$ cat src/rtl/wb_pkg.sv
// Shared widths, source ids and the writeback entry payload for the regfile writeback arbiter.
package wb_pkg;

    localparam int unsigned XLEN   = 64;
    localparam int unsigned REG_AW = 5;

    localparam logic SRC_ALU = 1'b0;
    localparam logic SRC_MEM = 1'b1;

    typedef struct packed {
        logic [REG_AW-1:0] rd;
        logic [XLEN-1:0]   data;
    } wb_entry_t;

endpackage

$ cat src/rtl/wb_fifo.sv
// Small per-source writeback FIFO; exposes head, empty/full and per-slot valid/rd for hazard queries.
// Entry layout assumes rd occupies the top RD_W bits of each word.
module wb_fifo #(
    parameter int unsigned DEPTH = 2,
    parameter int unsigned W     = 69,
    parameter int unsigned RD_W  = 5
) (
    input  logic                       clock,
    input  logic                       reset_n,
    input  logic                       push,
    input  logic                       pop,
    input  logic [W-1:0]               din,
    output logic [W-1:0]               head,
    output logic                       empty,
    output logic                       full,
    output logic [DEPTH-1:0]           valid_vec,
    output logic [DEPTH-1:0][RD_W-1:0] rd_vec
);

    localparam int unsigned PW = (DEPTH > 1) ? $clog2(DEPTH) : 1;
    localparam int unsigned CW = PW + 1;

    logic [W-1:0]  mem [DEPTH];
    logic [PW-1:0] wr_ptr;
    logic [PW-1:0] rd_ptr;
    logic [CW-1:0] count;
    logic          push_ok;
    logic          pop_ok;

    assign empty   = (count == CW'(0));
    assign full    = (count == CW'(DEPTH));
    assign push_ok = push && !full;
    assign pop_ok  = pop && !empty;
    assign head    = mem[rd_ptr];

    // Storage, pointers and occupancy; pointers wrap naturally since DEPTH is a power of two.
    always_ff @(posedge clock or negedge reset_n) begin
        if (!reset_n) begin
            for (int i = 0; i < DEPTH; i++) mem[i] <= '0;
            wr_ptr <= '0;
            rd_ptr <= '0;
            count  <= '0;
        end else begin
            if (push_ok) begin
                mem[wr_ptr] <= din;
                wr_ptr      <= wr_ptr + PW'(1);
            end
            if (pop_ok) rd_ptr <= rd_ptr + PW'(1);
            if (push_ok && !pop_ok)      count <= count + CW'(1);
            else if (pop_ok && !push_ok) count <= count - CW'(1);
        end
    end

    // A slot is live when its distance from the read pointer is below the occupancy.
    always_comb begin
        valid_vec = '0;
        rd_vec    = '0;
        for (int i = 0; i < DEPTH; i++) begin
            valid_vec[i] = ({1'b0, PW'(i) - rd_ptr} < count);
            rd_vec[i]    = mem[i][W-1 -: RD_W];
        end
    end

endmodule

$ cat src/rtl/regfile_wb_arbiter.sv
// Round-robin sharing of the register file write port between the ALU and load writeback sources.
// Optional macro WB_PENDING_QUERY_EN builds the rs1/rs2 pending comparators; otherwise pend_* are 0.
module regfile_wb_arbiter
    import wb_pkg::*;
#(
    parameter int unsigned DEPTH = 2
) (
    input  logic              clock,
    input  logic              reset_n,
    input  logic              s0_valid,
    output logic              s0_ready,
    input  logic [REG_AW-1:0] s0_rd,
    input  logic [XLEN-1:0]   s0_data,
    input  logic              s1_valid,
    output logic              s1_ready,
    input  logic [REG_AW-1:0] s1_rd,
    input  logic [XLEN-1:0]   s1_data,
    output logic              regWrite,
    output logic [REG_AW-1:0] wr,
    output logic [XLEN-1:0]   wdata,
    input  logic [REG_AW-1:0] rs1,
    input  logic [REG_AW-1:0] rs2,
    output logic              pend_rs1,
    output logic              pend_rs2
);

    localparam int unsigned EW = $bits(wb_entry_t);

    wb_entry_t                   in0, in1, head0, head1, head;
    logic                        empty0, empty1, full0, full1;
    logic                        pop0, pop1;
    logic [DEPTH-1:0]            valid0, valid1;
    logic [DEPTH-1:0][REG_AW-1:0] rdv0, rdv1;
    logic                        gnt_valid;
    logic                        gnt_src;
    logic                        rr_last;

    assign in0 = '{rd: s0_rd, data: s0_data};
    assign in1 = '{rd: s1_rd, data: s1_data};

    assign s0_ready = !full0;
    assign s1_ready = !full1;

    wb_fifo #(.DEPTH(DEPTH), .W(EW), .RD_W(REG_AW)) u_fifo0 (
        .clock(clock), .reset_n(reset_n), .push(s0_valid), .pop(pop0), .din(in0),
        .head(head0), .empty(empty0), .full(full0), .valid_vec(valid0), .rd_vec(rdv0)
    );

    wb_fifo #(.DEPTH(DEPTH), .W(EW), .RD_W(REG_AW)) u_fifo1 (
        .clock(clock), .reset_n(reset_n), .push(s1_valid), .pop(pop1), .din(in1),
        .head(head1), .empty(empty1), .full(full1), .valid_vec(valid1), .rd_vec(rdv1)
    );

    // Grant: lone non-empty source wins; on contention the source that did not win last time.
    always_comb begin
        gnt_valid = 1'b0;
        gnt_src   = SRC_ALU;
        if (!empty0 && !empty1) begin
            gnt_valid = 1'b1;
            gnt_src   = (rr_last == SRC_ALU) ? SRC_MEM : SRC_ALU;
        end else if (!empty0) begin
            gnt_valid = 1'b1;
            gnt_src   = SRC_ALU;
        end else if (!empty1) begin
            gnt_valid = 1'b1;
            gnt_src   = SRC_MEM;
        end
    end

    assign pop0 = gnt_valid && (gnt_src == SRC_ALU);
    assign pop1 = gnt_valid && (gnt_src == SRC_MEM);

    // Write port mux; an x0 entry is consumed without asserting the write enable.
    always_comb begin
        head     = (gnt_src == SRC_MEM) ? head1 : head0;
        regWrite = gnt_valid && (head.rd != '0);
        wr       = regWrite ? head.rd : '0;
        wdata    = regWrite ? head.data : '0;
    end

    // Round-robin history; reset to the load source so the ALU wins the first tie.
    always_ff @(posedge clock or negedge reset_n) begin
        if (!reset_n)       rr_last <= SRC_MEM;
        else if (gnt_valid) rr_last <= gnt_src;
    end

`ifdef WB_PENDING_QUERY_EN
    // Pending query: any live slot in either FIFO targeting a nonzero rs, head included.
    always_comb begin
        pend_rs1 = 1'b0;
        pend_rs2 = 1'b0;
        for (int i = 0; i < DEPTH; i++) begin
            if (valid0[i] && rdv0[i] == rs1) pend_rs1 = 1'b1;
            if (valid1[i] && rdv1[i] == rs1) pend_rs1 = 1'b1;
            if (valid0[i] && rdv0[i] == rs2) pend_rs2 = 1'b1;
            if (valid1[i] && rdv1[i] == rs2) pend_rs2 = 1'b1;
        end
        if (rs1 == '0) pend_rs1 = 1'b0;
        if (rs2 == '0) pend_rs2 = 1'b0;
    end
`else
    logic unused_pend;
    assign unused_pend = ^{valid0, valid1, rdv0, rdv1, rs1, rs2};
    assign pend_rs1    = 1'b0;
    assign pend_rs2    = 1'b0;
`endif

endmodule
$ cat config.mk
export PLATFORM = ihp-sg13g2
export DESIGN_NAME = regfile_wb_arbiter
export DESIGN_NICKNAME = d
export VERILOG_FILES = /design/src/rtl/wb_pkg.sv /design/src/rtl/wb_fifo.sv /design/src/rtl/regfile_wb_arbiter.sv
export SDC_FILE = /design/constraint.sdc
export NUM_CORES = 1
export LEC_CHECK = 0
export ABC_AREA = 1
export ABC_CLOCK_PERIOD_IN_PS = 2100
export BUFFER_PORTS_ARGS = -buffer_cell sg13g2_buf_2
export CAP_MARGIN = 15
export CORE_ASPECT_RATIO = 1.4
export CORE_MARGIN = 30
export CORE_UTILIZATION = 58
export DETAILED_ROUTE_END_ITERATION = 10
export PLACE_DENSITY_LB_ADDON = 0.12
export SLEW_MARGIN = 15
export SYNTH_ARGS = -nofsm -noshare
export SYNTH_HDL_FRONTEND = slang
export SYNTH_HIERARCHICAL = 1
export SYNTH_SLANG_ARGS = --single-unit
export TNS_END_PERCENT = 100
$ cat constraint.sdc
create_clock -name clock -period 2.1 [get_ports clock]
set_clock_uncertainty 0.1 [all_clocks]
set_input_delay 0.21 -clock clock [delete_from_list [all_inputs] [get_ports clock]]
set_output_delay 0.21 -clock clock [all_outputs]
set_load 0.05 [all_outputs]
==> reports/qor.csv, run 1 <==
metric;value;unit
final_cell_mix;555 x nand2_1, 283 x dfrbpq_1, 276 x nand4_1;
num_rows;68;
die_x;244.8;µm
dpl.hpwl;49.87;mm
antenna_found_initial;0;
drt-vias-per-instance;6.360;
gr-usage-metal3;16.17;%
grt_overflow;0;
crit_arrival;1.70;ns
p_int;19.90;mW
fillerInstances;2022;
area_growth;25.53;%
slew_viol_final;0;
hold_viol_final;0;
cts.htree.levels;3;
gr-max-usage-layer;Metal2;
io_pins;226;
cp-start-kind;register;
clkSinkCount;285;
firstDrtPassIters;5;
period_minus_slack;2.012;ns
die_y;318.7;µm
first_iter_violations;1085;
design_area;34790;µm²
wl_per_cell;30.62;µm
fmax;0.4970;GHz
drc;0;
p_per_area;872.5;nW/µm²
grt_pass1_vias;13760;
power.share.sequential;38.7;%
drv_cap;0;
cp-end-kind;output pin;
max-vdd-ir-drop;0.01869;V
routed_wl;65.96;mm
multi_input_area;11830;µm²
critical_path.max_fanout;8;
post-route-util;73.44;%
cp_common_cell;nor2_2;
clockBufferDepth;3;
path_cells;nor2_2, nor2_2, nor2b_2, buf_8, buf_2, buf_1, mux2_1, nor2b_1, buf_4;
well_tap_count;0;
core;47380;µm²
slowest_delay;0.21;ns
p_total;30.36;mW
worstMarginPinSlew;0.4166;ns
tritoncts;built;
p_leak;1070;nW
track_usage;10.88;%
grt_max_degree;9;
clk_latency;0.31;ns
final-instance-count-excl-fill;2154;
nNetsFinal;2303;
die_area;77990;µm²
path_clk_slew;0.03;ns
ff_latch_area;13970;µm²
gp_congestion;0.5578;
pwr-share-comb;45.8;%
maxSlewHeadroom;83.38;%
slowest_stage;dfrbpq_1;
fanout_violations;0;
fin_crit_sh;95.82;%
dp_slack;0.07993;ns
grt_pass1_wl;98.17;mm
criticalPathCategory;reg2out;
critPathTopFamily;buffers and inverters;
drive_above_1_share;15.23;%
layout_commonest_cell;nand2_1;
rsz0062_at_grt;yes;
finalSetupViolCount;0;
layout_setup_ws;0.08774;ns
yosys_warnings;5;
netlist_area;27720;µm²
cts_root_buf;buf_8;
status;complete, no violations;
clockPowerShare;15.6;%
avgSynthCellArea;17.16;µm²
metal4_usage;0.4960;%
netlist_instances;1615;
placed_area;30040;µm²
cp.required;1.79;ns
path_buf_inv;4;
port_buffers;213;
p_switching;10.46;mW
use_metal2;28.02;%
ant_nets;0;
placedCellCount;1964;
initial_core_util;58.50;%
swShare;34.46;%
min_path_type;in2reg;
numCtsBuffers;45;
vias;13700;
antennaDiodeCount;0;
-- sequential cells by signal (all words and copies together) (netlist names) --
name / count
rr_last: 1
u_fifo0/count: 2
u_fifo0/mem: 128
u_fifo0/rd_ptr: 1
u_fifo0/rd_vec: 10
u_fifo0/wr_ptr: 1
u_fifo1/count: 2
u_fifo1/mem: 128
u_fifo1/rd_ptr: 1
u_fifo1/rd_vec: 10
u_fifo1/wr_ptr: 1
-- stage by stage --
stage          TNS (ns)  hold WS, ns
6_report              0      0.01711
5_1_grt         -0.9472     0.003047
4_1_cts               0    0.0005771
3_5_place_dp          0       0.1779
3_3_place_gp          0       0.1750
2_1_floorplan         0       0.1645
-- tightest hold or removal path, stage by stage --
cell and delay (ns):
buf_2 0.07, nand4_1 0.06, nand2_1 0.05
-- power by group through the flow --
stage	Combinational, mW	Clock (mW)	Sequential, mW
after floorplan	9.72	0	11.5
after global placement	12.5	0	11.7
after CTS	13.0	4.73	11.7
after global routing	14.9	4.92	11.9
final	13.9	4.73	11.7
after detailed placement	12.7	0	11.8
-- worst paths after layout --
check,cells past startpoint,slack [ns],endpoint,startpoint
max in group asynchronous,6,0.78,u_fifo0/mem[29]$_DFFE_PN0P_,reset_n
worst max-delay path,9,0.09,wdata[62],u_fifo0/count[1]$_DFFE_PN0P_
worst min-delay path,3,0.02,u_fifo0/mem[78]$_DFFE_PN0P_,s0_data[9]
worst max register to register,8,0.51,u_fifo1/mem[53]$_DFFE_PN0P_,u_fifo1/count[0]$_DFFE_PN0P_
worst min register to register,2,0.18,u_fifo0/rd_vec[2]$_DFFE_PN0P_,u_fifo0/rd_vec[2]$_DFFE_PN0P_
min in group asynchronous,2,0.39,u_fifo0/mem[117]$_DFFE_PN0P_,reset_n
-- layout make-up --
cell class                      count  area share (%)
Inverter                           18          0.3233
Clock buffer                       50           5.893
Tie cell                            2         0.04172
Multi-Input combinational cell   1152           34.01
Timing Repair Buffer              647           19.59
Sequential cell                   285           40.14
-- routing by layer --
metal	share of wire [%]	routed length [µm]
Metal5	0.035	23
Metal4	4.4	2895
Metal3	42	27600
Metal2	54	35440
-- what timing repair did --
action / 4_1_cts / 5_1_grt
hold buffers: 132 / 4
setup buffers: 2 / 2
pin swaps: 0 / 2
endpoints found under the hold margin: 256 / 6
setup endpoints to repair: 61 / 60
gates resized for setup: 25 / 65
Power figures use the tool's default switching activity.
==> run 2, diff against run 1 <==
CORE_UTILIZATION = 59   (was 58)
CTS_BUF_LIST = sg13g2_buf_8   (was not set)
TNS_END_PERCENT = 30   (was 100)
==> run 2 against run 1 <==
Utilization decreased by 0.64 points. First-iteration DRC count increased by 2.5%. Sequential share of layout area increased by 1.3 points. Critical path depth increased by 4. Die area decreased by 1.3%. Global-route usage increased by 0.081 points. Sequential cell count unchanged. Wire length decreased by 0.21%. Register-to-register slack improved by 0.05 ns. Maximum frequency decreased by 0.64%. Non-clock buffer count decreased by 39. Via count decreased by 0.99%.
==> reports/qor.csv, run 2 (synthesis gave the netlist of run 1 again) <==
metric;value;unit;change
status;complete, no violations;;
slew_viol_final;0;;unchanged
drt-vias-per-instance;6.413;;+0.83%
worstMarginPinSlew;0.4521;ns;+0.03548 ns
well_tap_count;0;;unchanged
antenna_found_initial;0;;unchanged
cts_root_buf;buf_8;;
dpl.hpwl;50.18;mm;+0.61%
worstHoldPathCells;3;;unchanged
r2r_end;u_fifo1/mem[122]$_DFFE_PN0P_;;
cp-start-kind;register;;
layout_commonest_cell;nand2_1;;
hp-start;s1_data[23];;
placed_area;30000;µm²;-0.15%
setup_tns;0;ns;unchanged
die_x;243.2;µm;-0.64%
drive_above_1_share;16.93;%;+1.7 points
grt_pass1_vias;13640;;-0.85%
vias;13560;;-0.99%
numCtsBuffers;45;;unchanged
criticalPathCategory;reg2out;;
firstDrtPassIters;5;;unchanged
wl_per_cell;31.12;µm;+1.6%
num_rows;67;;-1.5%
drv_cap;0;;unchanged
reg2reg_depth;8;;unchanged
clkSinkCount;285;;unchanged
cts.htree.levels;3;;unchanged
top_regs;u_fifo0/mem (128), u_fifo1/mem (128);;
cp.required;1.79;ns;about the same
fanout_violations;0;;unchanged
routed_wl;65.82;mm;-0.21%
min_to;u_fifo1/mem[92]$_DFFE_PN0P_;;
design_area;33720;µm²;-3.1%
crit_arrival;1.72;ns;+0.02 ns
clk_latency;0.29;ns;-0.02 ns
first_iter_violations;1112;;+2.5%
critPathTopFamily;simple AND/OR/NAND/NOR gates;;
grt_max_degree;9;;unchanged
nNetsFinal;2264;;-1.7%
path_clk_slew;0.03;ns;about the same
final_cell_mix;555 x nand2_1, 281 x dfrbpq_1, 276 x nand4_1;;
track_usage;10.97;%;+0.081 points
placedCellCount;1960;;-0.20%
path_cells;nor2_2, nor2_2, nor2b_2, buf_8, nand2_1, nand2_1, nor2_1, nand3_1, nand2_2, buf_8, buf_2, nor2b_1, buf_4;;
crit_cells;13;;+4
min_path_type;in2reg;;
finalSetupViolCount;0;;unchanged
cp-end-kind;output pin;;
die_y;316.5;µm;-0.69%
grt_overflow;0;;unchanged
fin_crit_sh;96.44;%;+0.62 points
period_minus_slack;2.025;ns;+0.01294 ns
slowest_stage;dfrbpq_2;;
rsz0062_at_grt;yes;;
hold_viol_final;0;;unchanged
fmax;0.4938;GHz;-0.64%
area_growth;21.65;%;
initial_core_util;59.84;%;+1.3 points
antennaDiodeCount;0;;unchanged
final-instance-count-excl-fill;2115;;-1.8%
gp_congestion;0.5454;;-2.2%
ant_nets;0;;unchanged
clockBufferDepth;3;;unchanged
drc;0;;unchanged
tritoncts;built;;
port_buffers;213;;unchanged
grt_pass1_wl;97.74;mm;-0.44%
r2r_setup_slack;0.56;ns;+0.05 ns
reg2reg_from;u_fifo1/count[0]$_DFFE_PN0P_;;
maxSlewHeadroom;81.97;%;-1.4 points
core;46320;µm²;-2.2%
die_area;76960;µm²;-1.3%
path_buf_inv;4;;unchanged
slowest_delay;0.20;ns;about the same
critical_path.max_fanout;8;;unchanged
io_pins;226;;unchanged
post-route-util;72.80;%;-0.64 points
==> run 2: changes by cell type in the layout (fill, tap and decap cells not counted), moves of 12 or more <==
cell           change
dlygate4sd3_1     -35
buf_16            -40
nor2b_2           +27
buf_8             +65
nor2b_1           -27
buf_4             -12
==> run 2: timing repair <==
item | in CTS | in global routing
setup buffers | 2 | 2
setup endpoints to repair | 65 | 65
hold buffers | 93 | 8
hold endpoints to repair | 158 | 9
resized for setup | 60 | 99
pin swaps | 2 | 2
gates cloned | 0 | 0
==> run 2: worst min-delay path, cell delays in order <==
cell     delay, ns
buf_2         0.06
nand4_1       0.05
nand2_1       0.05
==> run 2: per-layer routing <==
layer | up-vias | wire length (µm) | GRT usage (%)
Metal1 | 6793 | - | -
Metal2 | 6299 | 35220 | 28.62
Metal3 | 465 | 27180 | 16.01
Metal4 | 6 | 3407 | 0.6346
Metal5 | - | 17 | 0
==> run 2: cell type report <==
| type | instances | area [µm²] |
|---|---|---|
| clock buffers | 50 | 1179 |
| fillers | 2007 | 12600 |
| multi-input cells | 1152 | 11920 |
| flip-flops and latches | 285 | 13970 |
| tie cells | 2 | 14.52 |
| repair buffers | 608 | 6517 |
| inverters | 18 | 112.5 |
==> run 2: through the flow <==
| step | hold WS, ns | setup WS, ns |
|---|---|---|
| 3_5_place_dp | 0.1779 | 0.06322 |
| 5_1_grt | 0.0006680 | -0.05658 |
| 4_1_cts | 0.0007079 | 0.005309 |
| 2_1_floorplan | 0.1645 | 0.4157 |
| 6_report | 0.01864 | 0.07480 |
| 3_3_place_gp | 0.1748 | 0.1550 |
==> run 2: worst max path at each step <==
stage | start | to
global route | u_fifo0/count[1]$_DFFE_PN0P_ | wdata[59]
floorplan | u_fifo0/rd_ptr$_DFFE_PN0P_ | wdata[43]
finish | u_fifo0/count[1]$_DFFE_PN0P_ | wdata[59]
detailed placement | u_fifo0/count[1]$_DFFE_PN0P_ | wdata[47]
global placement | u_fifo0/count[1]$_DFFE_PN0P_ | wdata[39]
CTS | u_fifo0/count[0]$_DFFE_PN0P_ | wdata[31]
Power of run 2 is left out: the tool's default activity adds up to more than one toggle a clock period on the data nets, which glitch-free logic cannot reach.
==> run 3, diff against run 2 <==
ABC_AREA = not set   (was 1)
==> run 3 against run 2 <==
Synthesized cell count down 35%. The flow now finishes with violations (negative setup slack). Cell count down 28%. Maximum frequency down 5.0%.
==> reports/qor.csv, run 3 <==
metric;value;unit;change
fin_crit_sh;101.6;%;+5.1 points
drc;0;;unchanged
cp-start-kind;register;;
nNetsFinal;1668;;-26%
antenna_found_initial;0;;unchanged
cp-end-kind;output pin;;
fmax;0.4688;GHz;-5.0%
netlist_area;25960;µm²;-6.3%
routed_wl;53.70;mm;-18%
final_cell_mix;396 x mux2_1, 283 x dfrbpq_1, 186 x buf_2;;
wl_per_cell;35.35;µm;+14%
die_x;237.3;µm;-2.4%
avgSynthCellArea;24.75;µm²;+44%
violations;negative setup slack;;
worstHoldPathCells;2;;-1
cts.htree.levels;3;;unchanged
drv_cap;0;;unchanged
clkSinkCount;285;;unchanged
topRoutingLayerUsed;Metal4;;
hp-start;s0_data[44];;
ant_nets;0;;unchanged
cts_root_buf;buf_8;;
grt_overflow;0;;unchanged
metal2_length;29.65;mm;-16%
cp.required;1.79;ns;about the same
metal3_length;23.04;mm;-15%
die_y;308.2;µm;-2.6%
grt_pass1_vias;9965;;-27%
maxSlewHeadroom;87.41;%;+5.4 points
wl_metal4;1.007;mm;-70%
fanout_violations;0;;unchanged
netlist_instances;1049;;-35%
clockBufferDepth;3;;unchanged
port_buffers;213;;unchanged
antennaDiodeCount;0;;unchanged
firstDrtPassIters;4;;-1
reg2reg_depth;5;;-3
r2r_setup_slack;0.53;ns;-0.03 ns
path_clk_slew;0.03;ns;about the same
well_tap_count;0;;unchanged
initial_core_util;59.82;%;about the same
dpl.hpwl;40.73;mm;-19%
period_minus_slack;2.133;ns;+0.1077 ns
hold_viol_final;0;;unchanged
yosys_warnings;5;;unchanged
grt_pass1_wl;76.24;mm;-22%
grt_max_degree;9;;unchanged
vias;9351;;-31%
rsz0062_at_grt;yes;;
min_to;u_fifo0/mem[113]$_DFFE_PN0P_;;
criticalPathCategory;reg2out;;
critical_path.max_fanout;8;;unchanged
worstMarginPinSlew;0.3156;ns;-0.1365 ns
fillerInstances;1719;;-14%
crit_arrival;1.82;ns;+0.10 ns
track_usage;9.279;%;-1.7 points
status;finished with violations;;
min_path_type;in2reg;;
r2r_end;u_fifo0/mem[8]$_DFFE_PN0P_;;
num_rows;65;;-3.0%
die_area;73130;µm²;-5.0%
io_pins;226;;unchanged
layout_setup_ws;-0.03288;ns;-0.1077 ns
first_iter_violations;407;;-63%
reg2reg_from;u_fifo0/count[0]$_DFFE_PN0P_;;
slew_viol_final;0;;unchanged
layout_commonest_cell;mux2_1;;
setup_tns;-0.4756;ns;-0.4756 ns
gp_congestion;0.5688;;+4.3%
core;43400;µm²;-6.3%
clk_latency;0.29;ns;about the same
tritoncts;built;;
top_regs;u_fifo0/mem (128), u_fifo1/mem (128);;
numCtsBuffers;45;;unchanged
whs;0.03121;ns;+0.01257 ns
finalSetupViolCount;34;;+34
drive_above_1_share;26.20;%;+9.3 points
drt-vias-per-instance;6.156;;-4.0%
area_growth;21.90;%;
run 3: how the worst max path moves through the flow:
stage,start,end,cells after the start
final,u_fifo1/rd_ptr$_DFFE_PN0P_,wdata[8],9
after global routing,u_fifo1/rd_ptr$_DFFE_PN0P_,wdata[50],9
after CTS,u_fifo1/rd_ptr$_DFFE_PN0P_,wdata[31],9
after detailed placement,u_fifo1/rd_ptr$_DFFE_PN0P_,wdata[15],9
after global placement,u_fifo1/rd_ptr$_DFFE_PN0P_,wdata[26],8
after floorplan,u_fifo1/count[0]$_DFFE_PN0P_,wdata[31],8
run 3: metrics by stage:
step                      area (µm²)  util [%]  setup slack, ns  instances
after floorplan                25980         -         -0.04427       1050
after global placement         27820     64.10           0.1133       1362
after CTS                      30340     69.91         -0.06402       1462
after detailed placement       27820     64.10           0.1004       1362
final                          31650     72.92         -0.03288       1519
after global routing           31650     72.92          -0.1605       1519
run 3: area by class of cell:
cell class	instances	area [µm²]	area share [%]
Multi-Input combinational cell	665	10350	32.69
Sequential cell	285	13970	44.13
Inverter	12	70.76	0.2236
Clock buffer	50	1179	3.727
Timing Repair Buffer	505	6071	19.18
Tie cell	2	14.52	0.04587
run 3: metal layers:
metal,up-vias,GRT usage [%]
Metal1,4895,-
Metal2,4329,23.54
Metal3,127,14.42
Metal4,0,0.07176
Metal5,-,0
run 3: critical path, stage by stage, from the launching register on:
cell and delay, ns:
dfrbpq_2 0.24, mux2_1 0.20, or4_1 0.21, or3_1 0.13
a221oi_1 0.21, buf_4 0.20, buf_8 0.10, buf_16 0.08
nor4_1 0.05, buf_4 0.12
run 3: what timing repair did:
action                     CTS  global route
gates resized for setup     91            51
pin swaps                    1            14
hold buffers                45            51
setup buffers                5             6
hold endpoints to repair    69            84
setup endpoints to repair   65            65
Power of run 3 is left out for the same reason.
